$ cat src/rtl/alu_arbiter.sv
// Two-requester round-robin front end to a single shared ALU. The result sits in
// one output register that can be drained and refilled on the same edge.
module alu_arbiter #(
  parameter int WIDTH = 32
) (
  input  logic             clk,
  input  logic             rst_n,
  input  logic             req0_valid,
  output logic             req0_ready,
  input  logic [2:0]       req0_op,
  input  logic [WIDTH-1:0] req0_a,
  input  logic [WIDTH-1:0] req0_b,
  input  logic             req1_valid,
  output logic             req1_ready,
  input  logic [2:0]       req1_op,
  input  logic [WIDTH-1:0] req1_a,
  input  logic [WIDTH-1:0] req1_b,
  output logic             res_valid,
  input  logic             res_ready,
  output logic [WIDTH-1:0] res_data,
  output logic             res_id,
  output logic             res_zero
);

  typedef enum logic {
    EMPTY = 1'b0,
    FULL  = 1'b1
  } state_t;

  state_t           state_reg;
  logic             last_id_reg;
  logic [WIDTH-1:0] res_data_reg;
  logic             res_id_reg;
  logic             res_zero_reg;

  logic [1:0]       valid_vec;
  logic [1:0]       ready_vec;
  logic [2:0]       op_arr [2];
  logic [WIDTH-1:0] a_arr  [2];
  logic [WIDTH-1:0] b_arr  [2];

  logic             can_accept;
  logic             accept;
  logic             grant_id;
  logic [2:0]       op_sel;
  logic [WIDTH-1:0] a_sel;
  logic [WIDTH-1:0] b_sel;
  logic [WIDTH-1:0] alu_next;

  assign valid_vec = {req1_valid, req0_valid};
  assign op_arr[0] = req0_op;
  assign op_arr[1] = req1_op;
  assign a_arr[0]  = req0_a;
  assign a_arr[1]  = req1_a;
  assign b_arr[0]  = req0_b;
  assign b_arr[1]  = req1_b;

  // rst_n gates the handshake so nothing is offered while reset is held.
  assign can_accept = rst_n && ((state_reg == EMPTY) || res_ready);
  assign accept     = can_accept && (|valid_vec);

  always_comb begin
    grant_id = 1'b0;
    if (valid_vec == 2'b11) begin
      grant_id = ~last_id_reg;
    end else if (valid_vec[1]) begin
      grant_id = 1'b1;
    end
  end

  genvar gi;
  generate
    for (gi = 0; gi < 2; gi++) begin : g_ready
      assign ready_vec[gi] = accept && (grant_id == 1'(gi));
    end
  endgenerate

  assign req0_ready = ready_vec[0];
  assign req1_ready = ready_vec[1];

  assign op_sel = op_arr[grant_id];
  assign a_sel  = a_arr[grant_id];
  assign b_sel  = b_arr[grant_id];

  always_comb begin
    alu_next = '0;
    case (op_sel)
      3'd0:    alu_next = ~a_sel;
      3'd1:    alu_next = a_sel & b_sel;
      3'd2:    alu_next = a_sel | b_sel;
      3'd3:    alu_next = a_sel ^ b_sel;
      3'd4:    alu_next = a_sel + b_sel;
      3'd5:    alu_next = a_sel - b_sel;
      3'd6:    alu_next = {{(WIDTH-1){1'b0}}, ($signed(a_sel) < $signed(b_sel))};
      default: alu_next = a_sel;
    endcase
  end

  // last_id only moves on acceptance, so idle cycles keep the current priority.
  always_ff @(posedge clk or negedge rst_n) begin
    if (!rst_n) begin
      state_reg    <= EMPTY;
      res_data_reg <= '0;
      res_id_reg   <= 1'b0;
      res_zero_reg <= 1'b1;
      last_id_reg  <= 1'b1;
    end else if (accept) begin
      state_reg    <= FULL;
      res_data_reg <= alu_next;
      res_id_reg   <= grant_id;
      res_zero_reg <= (alu_next == '0);
      last_id_reg  <= grant_id;
    end else if (res_ready) begin
      state_reg    <= EMPTY;
    end
  end

  assign res_valid = (state_reg == FULL);
  assign res_data  = res_data_reg;
  assign res_id    = res_id_reg;
  assign res_zero  = res_zero_reg;

endmodule

$ cat config.mk
export PLATFORM = ihp-sg13g2
export DESIGN_NAME = alu_arbiter
export DESIGN_NICKNAME = d
export VERILOG_FILES = /design/src/rtl/alu_arbiter.sv
export SDC_FILE = /design/constraint.sdc
export NUM_CORES = 1
export LEC_CHECK = 0
export BUFFER_PORTS_ARGS = -buffer_cell sg13g2_buf_2
export CORE_MARGIN = 20
export CORE_UTILIZATION = 35
export DETAILED_ROUTE_END_ITERATION = 16
export PLACE_DENSITY_LB_ADDON = 0.3
export REMOVE_ABC_BUFFERS = 1
export SETUP_SLACK_MARGIN = 0.5
export SLEW_MARGIN = 10
export SYNTH_ARGS = -nofsm -noshare
export SYNTH_HDL_FRONTEND = slang
export SYNTH_SLANG_ARGS = --single-unit
$ cat constraint.sdc
create_clock -name clk -period 3.6 [get_ports clk]
set_clock_uncertainty 0.15 [all_clocks]
set_input_delay 0.36 -clock clk [delete_from_list [all_inputs] [get_ports clk]]
set_output_delay 0.36 -clock clk [all_outputs]
set_load 0.02 [all_outputs]
Word-level counts from Yosys, hierarchy flattened. Index checks and enable logic that the tools add are counted.

Add/sub/neg operators: 2. $lt $le $gt $ge: 2. Equality and inequality tests: 7. Muxes and demuxes: 14. Bitwise operators: 8. Reductions and logical operators: 9.

Operators by type and width (number): $pmux 32 s7 (1); $mux 32 (6); $add 32x32->32 (1); $and 32x32->32 (1); $logic_not 32->1 (1); $lt 32x32->1 (1); $not 32->32 (1); $or 32x32->32 (1); $sub 32x32->32 (1); $xor 32x32->32 (1); $eq 3x3->1 const B (3); $mux 3 (3); $eq 3x2->1 const B (2); $logic_and 1x1->1 (4); $mux 1 (4); $eq 3x1->1 const B (1); $logic_not 3->1 (1); $not 1->1 (3); $eq 2x2->1 const B (1); $ge 2x2->1 const B (1); $not 1->2 (1); $reduce_bool 2->1 (1); $reduce_or 2->1 (1); $logic_or 1x1->1 (1).

Register bits: 36. Input port bits: 139. Output and inout bits: 37. Logic and storage cells: 47.

Depth between registers and ports, before layout. Gate-level depths: netlist of the first run.

Depth after elaboration: 9. Gate-level depth with buffers: 25. Depth with buffers taken out: 16.

Worst setup path after synthesis of the first run. OpenSTA, ideal clock, no wires.

Kind: input to register. Start: in req0_valid. End: reg res_zero_reg, in the netlist res_zero. Setup time: 0.130 ns. Arrival time: 2.784 ns. Data required time: 3.320 ns. Path slack: 0.536 ns. Stages on the path: 22. Cell sequence: buf_8 -> nor2b_2 -> buf_8 -> nor2_2 -> buf_4 -> buf_16 -> a221oi_1 -> nand3_1 -> buf_4 -> a221oi_1 -> o21ai_1 -> a221oi_1 -> buf_2 -> a221oi_1 -> nor2_1 -> mux2_1 -> a221oi_1 -> nand4_1 -> nor4_1 -> nand4_1 -> nor4_2 -> a22oi_1.

Longest elaborated chain between the ends: 9.

Ends and longest elaborated chain: start, declared (line 8) `input logic req0_valid,`; $eq 2x2->1 (line 64) `if (valid_vec == 2'b11) begin`; $mux 1 (line 64); $not 1->2 (implied by the code) (line 81, 82, 83); $mux 32 (implied by the code), or another cell as far along (3 in a row) (line 82) `assign a_sel = a_arr[grant_id];`; $sub 32x32->32, or another cell as far along (line 93) `3'd5: alu_next = a_sel - b_sel;`; $pmux 32 s7 (line 87) `case (op_sel)`; $logic_not 32->1 (line 111) `res_zero_reg <= (alu_next == '0);`; end signal, assigned (line 111); end, declared (line 34) `logic res_zero_reg;`.

Several ways; a longest one is shown, not always the timed one. The select of a mux whose other input is x is not followed. A chain may end at the register's enable or synchronous reset.

Worst setup path in the final report of the first run.
Start: in req0_valid. End: reg res_data_reg[25], in the netlist res_data[25].

Longest elaborated chain between the ends: 8.

Ends and longest elaborated chain: $eq 2x2->1 (line 64); $mux 1 (line 64); $not 1->2 (implied by the code) (line 81, 82, 83); $mux 32 (implied by the code), or another cell as far along (3 in a row) (line 82); $sub 32x32->32, or another cell as far along (line 93); $pmux 32 s7 (line 87); end signal, assigned (line 109) `res_data_reg <= alu_next;`; end, declared (line 32) `logic [WIDTH-1:0] res_data_reg;`.

Several ways; a longest one is shown, not always the timed one. The select of a mux whose other input is x is not followed.

==> flow_summary.html, run 1 <==
<table>
<tr><th>Metric</th><th>Value</th></tr>
<tr><th colspan="2">Route</th></tr>
<tr><td>Mean number of vias per cell</td><td>6.72</td></tr>
<tr><td>Antenna-violating nets left</td><td>0</td></tr>
<tr><td>DRT iter0 DRCs</td><td>1060</td></tr>
<tr><td>First-pass DRT Iterations</td><td>5</td></tr>
<tr><td>WL per Instance</td><td>29.8 µm</td></tr>
<tr><td># DRC</td><td>0</td></tr>
<tr><td>Routed wire length</td><td>56500 µm</td></tr>
<tr><td>Via count of the routed design</td><td>12800</td></tr>
<tr><th colspan="2">Power</th></tr>
<tr><td>Worst-case vdd ir drop</td><td>2.60 mV</td></tr>
<tr><td>Total power divided by cell area</td><td>140 mW/mm²</td></tr>
<tr><td>Pleak</td><td>1870 nW</td></tr>
<tr><td>Total chip power</td><td>2.85 mW</td></tr>
<tr><th colspan="2">Floorplan</th></tr>
<tr><td>Tap cell instance count</td><td>0</td></tr>
<tr><td>Row count</td><td>58</td></tr>
<tr><td>Top-level port count</td><td>176</td></tr>
<tr><td>Die Height</td><td>264 µm</td></tr>
<tr><td>DIE AREA</td><td>0.0696 mm²</td></tr>
<tr><td>Floorplan core area</td><td>0.0490 mm²</td></tr>
<tr><td>Effective utilization at floorplan</td><td>35.8%</td></tr>
<tr><td>Die width</td><td>264 µm</td></tr>
<tr><th colspan="2">Clock network</th></tr>
<tr><td>Longest Clk Path Bufs</td><td>2</td></tr>
<tr><td>Clk sink count</td><td>36</td></tr>
<tr><td>Clock latency of the later-clocked register in the worst-skew pair</td><td>0.17 ns</td></tr>
<tr><td>TritonCTS clock tree</td><td>built</td></tr>
<tr><td>CTS Root Cell</td><td>sg13g2_buf_8</td></tr>
<tr><td>Clk slew on worst S/H paths</td><td>0.03 ns</td></tr>
<tr><td>Number of buffers created by CTS</td><td>9</td></tr>
<tr><td>Count of H-tree levels built during CTS</td><td>3</td></tr>
<tr><td>Total of hold buffers inserted after clock tree synthesis</td><td>0</td></tr>
<tr><th colspan="2">Critical path</th></tr>
<tr><td>R2R setup slack</td><td>0.32 ns</td></tr>
<tr><td>Highest fanout seen on the critical path</td><td>7</td></tr>
<tr><td>Crit path DAT</td><td>3.22 ns</td></tr>
<tr><td>Data required time at the worst endpoint</td><td>3.51 ns</td></tr>
<tr><td>Crit end category</td><td>register</td></tr>
<tr><td>Startpoint class of the critical path</td><td>input pin</td></tr>
<tr><td>Category of the most critical setup path</td><td>in2reg</td></tr>
<tr><th colspan="2">Timing</th></tr>
<tr><td>Worst slew margin relative to its limit</td><td>84.7%</td></tr>
<tr><td>Fmax</td><td>303 MHz</td></tr>
<tr><td>Unrepaired setup endpoints after global routing</td><td>true</td></tr>
<tr><td>Tightest hold margin</td><td>0.130 ns</td></tr>
<tr><td>Final Hold Vio Count</td><td>0</td></tr>
<tr><td>Final Critical Period</td><td>3.30 ns</td></tr>
<tr><td>Post-route fraction of the period consumed by the critical path</td><td>91.7%</td></tr>
<tr><td>Max Slew Vio Count</td><td>0</td></tr>
<tr><td>Setup violators final</td><td>0</td></tr>
<tr><td>Pins over their fanout limit</td><td>0</td></tr>
<tr><td>Final-layout setup total negative slack</td><td>0 ns</td></tr>
<tr><td>Worst Max-Slew Pin Slew</td><td>0.383 ns</td></tr>
<tr><th colspan="2">GRT</th></tr>
<tr><td>Via count of the first global-routing pass</td><td>12100</td></tr>
<tr><td>Antenna violations before repair</td><td>0</td></tr>
<tr><td>Wire length of the first global-routing pass</td><td>84200 µm</td></tr>
<tr><td>Largest net degree at the start of global routing</td><td>9</td></tr>
<tr><td>GRT Overall Usage</td><td>10.3%</td></tr>
<tr><td>Grt ovf</td><td>0</td></tr>
<tr><th colspan="2">Worst hold path</th></tr>
<tr><td>Path category of the worst min-delay check</td><td>reg2reg</td></tr>
<tr><th colspan="2">Finish</th></tr>
<tr><td>Number of fill cells in the layout</td><td>3283</td></tr>
<tr><td>Post-Route Utilization</td><td>41.4%</td></tr>
<tr><td>Area overhead of the layout relative to synthesis</td><td>15.9%</td></tr>
<tr><td>Combined area of the multi-input logic cells</td><td>0.0136 mm²</td></tr>
<tr><td>Antenna fix cells</td><td>0</td></tr>
<tr><td>Layout net count</td><td>2037</td></tr>
<tr><td>Largest register FFs</td><td>32</td></tr>
<tr><td>Area used by sequential logic in the layout</td><td>0.00177 mm²</td></tr>
<tr><td>Fraction of final layout cells sized beyond drive strength 1</td><td>15.8%</td></tr>
<tr><th colspan="2">Yosys</th></tr>
<tr><td>Distinct cell type count of the synthesized netlist</td><td>38</td></tr>
<tr><td>Mean instance size in the synthesized netlist</td><td>10.8 µm²</td></tr>
<tr><td>Post-synthesis sequential element count</td><td>36</td></tr>
<tr><td>Portion of the post-synthesis area used by sequential elements</td><td>10.1%</td></tr>
<tr><td>Number of standard cells after synthesis</td><td>1618</td></tr>
<tr><td>Yosys warnings</td><td>1</td></tr>
<tr><td>Netlist Area Pre-Place</td><td>0.0175 mm²</td></tr>
<tr><th colspan="2">Job</th></tr>
<tr><td>Max-capacitance violation count</td><td>0</td></tr>
<tr><th colspan="2">Placed design</th></tr>
<tr><td>Dpl hpwl</td><td>46800 µm</td></tr>
<tr><td>Final weighted congestion in routability-driven placement</td><td>0.540</td></tr>
<tr><td>Number of buffers added on ports</td><td>175</td></tr>
<tr><th colspan="2">Run status</th></tr>
<tr><td>Outcome</td><td>finished, final reports clean</td></tr>
</table>
-- routing by layer --
metal	share of wire (%)	GRT usage [%]	wire, µm
Metal5	0.023	0	13
Metal2	47	24.3	26500
Metal4	6.8	0.362	3820
Metal3	46	17.2	26200
-- synth_stat cells --
cell	number	share of area, %
sg13g2_nor3_1	33	1.7
sg13g2_nand3_1	73	3.8
sg13g2_xor2_1	21	1.7
sg13g2_nand3b_1	7	0.51
sg13g2_and2_1	56	2.9
sg13g2_a21o_2	1	0.083
sg13g2_a21o_1	54	3.9
sg13g2_nand2_1	177	7.3
sg13g2_inv_2	1	0.041
sg13g2_and3_1	20	1.4
sg13g2_nor2_1	110	4.6
sg13g2_buf_4	24	2.0
sg13g2_or4_1	4	0.33
sg13g2_buf_8	9	1.2
sg13g2_nand4_1	43	2.7
sg13g2_and4_1	8	0.66
sg13g2_buf_2	40	2.1
sg13g2_nand2b_1	53	2.7
sg13g2_a221oi_1	70	5.8
sg13g2_a22oi_1	36	2.2
sg13g2_nor2_2	1	0.062
sg13g2_mux4_1	1	0.22
sg13g2_inv_1	44	1.4
sg13g2_nor2b_2	1	0.072
sg13g2_o21ai_1	174	9.0
sg13g2_xnor2_1	56	4.6
sg13g2_buf_1	162	6.7
sg13g2_nor2b_1	38	2.0
sg13g2_nor4_1	17	1.1
sg13g2_or2_1	27	1.4
sg13g2_nor3_2	2	0.19
sg13g2_or3_1	6	0.43
sg13g2_buf_16	1	0.26
sg13g2_a21oi_2	2	0.17
sg13g2_a21oi_1	135	7.0
sg13g2_mux2_1	74	7.7
sg13g2_dfrbpq_1	36	10
sg13g2_nor4_2	1	0.12
-- worst max-delay path, cell delays in order --
cell             delay [ns]
sg13g2_buf_16          0.05
sg13g2_nor2b_2         0.15
sg13g2_nor2_2          0.12
sg13g2_buf_2           0.11
sg13g2_buf_1           0.08
sg13g2_o21ai_1         0.11
sg13g2_nand3_1         0.17
sg13g2_buf_4           0.13
sg13g2_a221oi_1        0.19
sg13g2_o21ai_1         0.09
sg13g2_buf_2           0.10
sg13g2_a221oi_1        0.15
sg13g2_buf_2           0.14
sg13g2_o21ai_1         0.07
sg13g2_buf_4           0.10
sg13g2_nand4_1         0.05
sg13g2_nand3_1         0.12
sg13g2_mux2_1          0.17
sg13g2_nand4_1         0.20
sg13g2_buf_1           0.12
sg13g2_buf_1           0.07
sg13g2_buf_1           0.07
sg13g2_buf_1           0.06
sg13g2_buf_1           0.06
sg13g2_buf_1           0.07
sg13g2_mux2_1          0.11
-- metrics by stage --
step	area, µm²	worst slack (ns)	instances
2_1_floorplan	15400	-1.47	1382
3_3_place_gp	19000	-0.236	1801
3_5_place_dp	19000	-0.285	1802
4_1_cts	19900	0.376	1872
5_1_grt	20300	0.126	1900
6_report	20300	0.297	1900
-- kinds of logic after synthesis --
family          after synthesis  share of synthesized area [%]
xor+xnor                     77                           6.37
compound gates              472                           28.2
flops                        36                           10.1
buf+inv                     281                           13.6
simple gates                677                           33.9
mux                          75                           7.87
-- timing repair --
action / in CTS / in global routing
setup buffers: 57 / 28
pin swaps: 56 / 41
setup endpoints to repair: 12 / 11
gates resized for setup: 54 / 32
-- path summary, 6_finish.rpt --
kind | start | end | cells after the start
max | req0_valid | res_data[25] | 26
min in group asynchronous | rst_n | last_id_reg | 1
max in group asynchronous | rst_n | res_data[20] | 5
min reg2reg | res_data[28] | res_data[28] | 2
min | res_data[28] | res_data[28] | 2
max reg2reg | last_id_reg | res_data[25] | 26
-- placed cells by master (no fill, tap or decap), drive strengths merged, types with 8 or more instances in the layout --
cell type / instances
buf: 514
nand2: 177
o21ai: 174
a21oi: 137
nor2: 111
mux2: 74
nand3: 73
a221oi: 70
xnor2: 56
and2: 56
a21o: 55
nand2b: 53
inv: 49
nand4: 43
nor2b: 39
a22oi: 36
dfrbpq: 36
nor3: 35
or2: 27
xor2: 21
and3: 20
nor4: 18
and4: 8
-- final cells by class --
cell class	count	share of cell area, %
repair buffers	505	22.2
inverters	45	1.23
multi-input cells	1301	66.7
flip-flops and latches	36	8.69
clock inverters	4	0.107
clock buffers	9	1.04
-- where the power goes --
| part | internal, mW | switching, mW | total [mW] |
|---|---|---|---|
| sequential | 0.692 | 0.0422 | 0.734 |
| combinational | 0.764 | 1.05 | 1.81 |
| clock | 0.187 | 0.123 | 0.311 |
Note: power is estimated with default switching activity, not from simulation.
==> run 2, diff against run 1 <==
--- a/config.mk
+++ b/config.mk
@@ -9,6 +9,7 @@
 export CORE_MARGIN = 20
 export CORE_UTILIZATION = 35
 export DETAILED_ROUTE_END_ITERATION = 16
+export MAX_ROUTING_LAYER = Metal4
 export PLACE_DENSITY_LB_ADDON = 0.3
 export REMOVE_ABC_BUFFERS = 1
 export SETUP_SLACK_MARGIN = 0.5
==> run 2 against run 1 <==
  * Maximum frequency up 0.43%
  * Power about the same
  * Register-to-register slack about the same
  * First-iteration DRC count decreased by 3.8%
  * Sequential power about the same
  * Critical path type unchanged
  * Sequential share of layout area about the same
  * Largest power group unchanged
  * Core utilization barely moved
  * Combinational power hardly changed
  * Cell count did not move
  * Count of clock-buffer cells in the layout did not move
==> flow_summary.html, run 2 (synthesis gave the netlist of run 1 again) <==
<table>
<tr><th>Metric</th><th>Value</th></tr>
<tr><th colspan="2">Run status</th></tr>
<tr><td>Outcome</td><td>finished, final reports clean</td></tr>
<tr><th colspan="2">Job</th></tr>
<tr><td>Max-capacitance violation count</td><td>0</td></tr>
<tr><th colspan="2">Timing</th></tr>
<tr><td>Final Worst Setup Slack</td><td>0.311 ns</td></tr>
<tr><td>Final Hold Vio Count</td><td>0</td></tr>
<tr><td>Final Critical Period</td><td>3.29 ns</td></tr>
<tr><td>Worst Max-Slew Pin Slew</td><td>0.401 ns</td></tr>
<tr><td>Post-route fraction of the period consumed by the critical path</td><td>91.3%</td></tr>
<tr><td>Unrepaired setup endpoints after global routing</td><td>true</td></tr>
<tr><td>Final-layout setup total negative slack</td><td>0 ns</td></tr>
<tr><td>Pins over their fanout limit</td><td>0</td></tr>
<tr><td>Worst slew margin relative to its limit</td><td>84.0%</td></tr>
<tr><td>Max Slew Vio Count</td><td>0</td></tr>
<tr><td>Setup violators final</td><td>0</td></tr>
<tr><td>Fmax</td><td>304 MHz</td></tr>
<tr><th colspan="2">Route</th></tr>
<tr><td># DRC</td><td>0</td></tr>
<tr><td>DRT iter0 DRCs</td><td>1020</td></tr>
<tr><td>First-pass DRT Iterations</td><td>5</td></tr>
<tr><td>Routed wire length</td><td>56400 µm</td></tr>
<tr><td>Total Metal3 wirelength after detailed routing</td><td>26300 µm</td></tr>
<tr><td>WL per Instance</td><td>29.7 µm</td></tr>
<tr><td>Mean number of vias per cell</td><td>6.71</td></tr>
<tr><td>Metal4 Routed Length</td><td>3700 µm</td></tr>
<tr><td>Via count of the routed design</td><td>12800</td></tr>
<tr><td>Routed Metal2 length</td><td>26400 µm</td></tr>
<tr><td>Antenna-violating nets left</td><td>0</td></tr>
<tr><th colspan="2">Clock network</th></tr>
<tr><td>CTS Root Cell</td><td>sg13g2_buf_8</td></tr>
<tr><td>Clk sink count</td><td>36</td></tr>
<tr><td>Number of buffers created by CTS</td><td>9</td></tr>
<tr><td>Clk slew on worst S/H paths</td><td>0.03 ns</td></tr>
<tr><td>Clock latency of the later-clocked register in the worst-skew pair</td><td>0.18 ns</td></tr>
<tr><td>Longest Clk Path Bufs</td><td>2</td></tr>
<tr><td>TritonCTS clock tree</td><td>built</td></tr>
<tr><td>Count of H-tree levels built during CTS</td><td>3</td></tr>
<tr><th colspan="2">Placed design</th></tr>
<tr><td>Final weighted congestion in routability-driven placement</td><td>0.671</td></tr>
<tr><td>Number of buffers added on ports</td><td>175</td></tr>
<tr><td>Dpl hpwl</td><td>46800 µm</td></tr>
<tr><td>Minimum setup slack after placement</td><td>-0.285 ns</td></tr>
<tr><td>Number of cells in the design after placement</td><td>1802</td></tr>
<tr><th colspan="2">Power</th></tr>
<tr><td>Sequential share of power</td><td>25.7%</td></tr>
<tr><td>Gate power share</td><td>63.4%</td></tr>
<tr><td>Part of the total power dissipated in the clock network</td><td>11.0%</td></tr>
<tr><td>Total chip power</td><td>2.86 mW</td></tr>
<tr><td>Total power divided by cell area</td><td>140 mW/mm²</td></tr>
<tr><td>Worst-case vdd ir drop</td><td>2.54 mV</td></tr>
<tr><td>Share of total power consumed by net switching</td><td>42.4%</td></tr>
<tr><td>Pleak</td><td>1870 nW</td></tr>
<tr><td>NetSw</td><td>1.21 mW</td></tr>
<tr><td>P_int</td><td>1.64 mW</td></tr>
<tr><th colspan="2">GRT</th></tr>
<tr><td>GRT Overall Usage</td><td>14.2%</td></tr>
<tr><td>Antenna violations before repair</td><td>0</td></tr>
<tr><td>Via count of the first global-routing pass</td><td>12200</td></tr>
<tr><td>Grt ovf</td><td>0</td></tr>
<tr><td>Wire length of the first global-routing pass</td><td>84400 µm</td></tr>
<tr><td>Largest net degree at the start of global routing</td><td>9</td></tr>
<tr><th colspan="2">Finish</th></tr>
<tr><td>Area overhead of the layout relative to synthesis</td><td>15.9%</td></tr>
<tr><td>Number of fill cells in the layout</td><td>3285</td></tr>
<tr><td>Antenna fix cells</td><td>0</td></tr>
<tr><td>Most common cell after layout, fill and taps aside</td><td>sg13g2_buf_1</td></tr>
<tr><td>Area used by sequential logic in the layout</td><td>0.00177 mm²</td></tr>
<tr><td>Layout net count</td><td>2037</td></tr>
<tr><td>Fraction of final layout cells sized beyond drive strength 1</td><td>15.7%</td></tr>
<tr><td>Commonest non-fill, non-tap cells in the layout</td><td>sg13g2_buf_1 (261), sg13g2_buf_2 (212), sg13g2_o21ai_1 (174)</td></tr>
<tr><td>Largest register FFs</td><td>32</td></tr>
<tr><td>Count of placed standard cells in the final layout, fillers left out</td><td>1900</td></tr>
<tr><td>Combined area of the multi-input logic cells</td><td>0.0136 mm²</td></tr>
<tr><th colspan="2">Critical path</th></tr>
<tr><td>Category of the most critical setup path</td><td>in2reg</td></tr>
<tr><td>Critical path launch point</td><td>req0_valid</td></tr>
<tr><td>Most repeated library cell on the critical path</td><td>sg13g2_buf_1</td></tr>
<tr><td>Highest fanout seen on the critical path</td><td>7</td></tr>
<tr><td>Crit end category</td><td>register</td></tr>
<tr><td>Critical R2R Launch</td><td>last_id_reg</td></tr>
<tr><td>Cell with the biggest individual delay on the critical path</td><td>sg13g2_nand4_1</td></tr>
<tr><td>Number of buffers and inverters on the critical path</td><td>12</td></tr>
<tr><td>Crit path DAT</td><td>3.21 ns</td></tr>
<tr><td>Data required time at the worst endpoint</td><td>3.52 ns</td></tr>
<tr><td>Cell family contributing the most delay on the critical path</td><td>buffers and inverters</td></tr>
<tr><td>Startpoint class of the critical path</td><td>input pin</td></tr>
<tr><td>R2R setup slack</td><td>0.33 ns</td></tr>
<tr><td>Biggest cell delay along the critical path</td><td>0.20 ns</td></tr>
<tr><th colspan="2">Floorplan</th></tr>
<tr><td>Floorplan core area</td><td>0.0490 mm²</td></tr>
<tr><td>Die Height</td><td>264 µm</td></tr>
<tr><td>Tap cell instance count</td><td>0</td></tr>
<tr><td>DIE AREA</td><td>0.0696 mm²</td></tr>
<tr><td>Row count</td><td>58</td></tr>
<tr><td>Die width</td><td>264 µm</td></tr>
<tr><td>Top-level port count</td><td>176</td></tr>
<tr><td>Effective utilization at floorplan</td><td>35.8%</td></tr>
<tr><th colspan="2">Worst hold path</th></tr>
<tr><td>HP Start</td><td>res_data[28]</td></tr>
<tr><td>Path category of the worst min-delay check</td><td>reg2reg</td></tr>
</table>
==> run 2: stage by stage <==
| step | hold WS [ns] | util, % | cell area [µm²] |
|---|---|---|---|
| after floorplan | 0.172 | - | 15400 |
| after global placement | 0.121 | 38.7 | 19000 |
| after detailed placement | 0.126 | 38.7 | 19000 |
| after CTS | 0.134 | 40.6 | 19900 |
| after global routing | 0.151 | 41.5 | 20300 |
| final | 0.130 | 41.5 | 20300 |
==> run 2: cell type report <==
class / count / area share (%)
inverters: 45 / 1.23
multi-input cells: 1301 / 66.7
repair buffers: 505 / 22.3
clock inverters: 4 / 0.107
flip-flops and latches: 36 / 8.68
clock buffers: 9 / 1.04
==> run 2: repair_timing <==
action / in CTS / in global routing
gates resized for setup: 54 / 33
endpoints found under the setup margin: 12 / 11
setup buffers: 57 / 28
hold buffers: 0 / 0
pin swaps: 56 / 41
==> run 2: tightest hold or removal path: cells and delay by family (launching register included) <==
family	cells	cell delay [ns]
flops	1	0.17
compound gates	1	0.04
simple gates	1	0.04
==> run 2: power groups by stage <==
stage | Clock (mW) | Combinational (mW) | Sequential [mW]
after global routing | 0.337 | 1.96 | 0.744
final | 0.313 | 1.81 | 0.733
after detailed placement | 0 | 1.64 | 0.739
after global placement | 0 | 1.62 | 0.739
after floorplan | 0 | 0.942 | 0.791
after CTS | 0.317 | 1.72 | 0.736
==> run 2: worst paths after layout <==
path                                endpoint  cells after the start
worst max-delay path            res_data[25]                     25
worst min-delay path            res_data[28]                      2
worst max register to register  res_data[28]                     24
worst min register to register  res_data[28]                      2
max in group asynchronous       res_data[21]                      5
min in group asynchronous        last_id_reg                      1
==> run 2: layer usage <==
layer / vias to the layer above / part of all wire [%] / GRT usage (%)
Metal1: 6217 / - / -
Metal4: 0 / 6.6 / 0.443
Metal3: 624 / 47 / 17.2
Metal2: 5911 / 47 / 24.3
Metal5: - / 0 / -
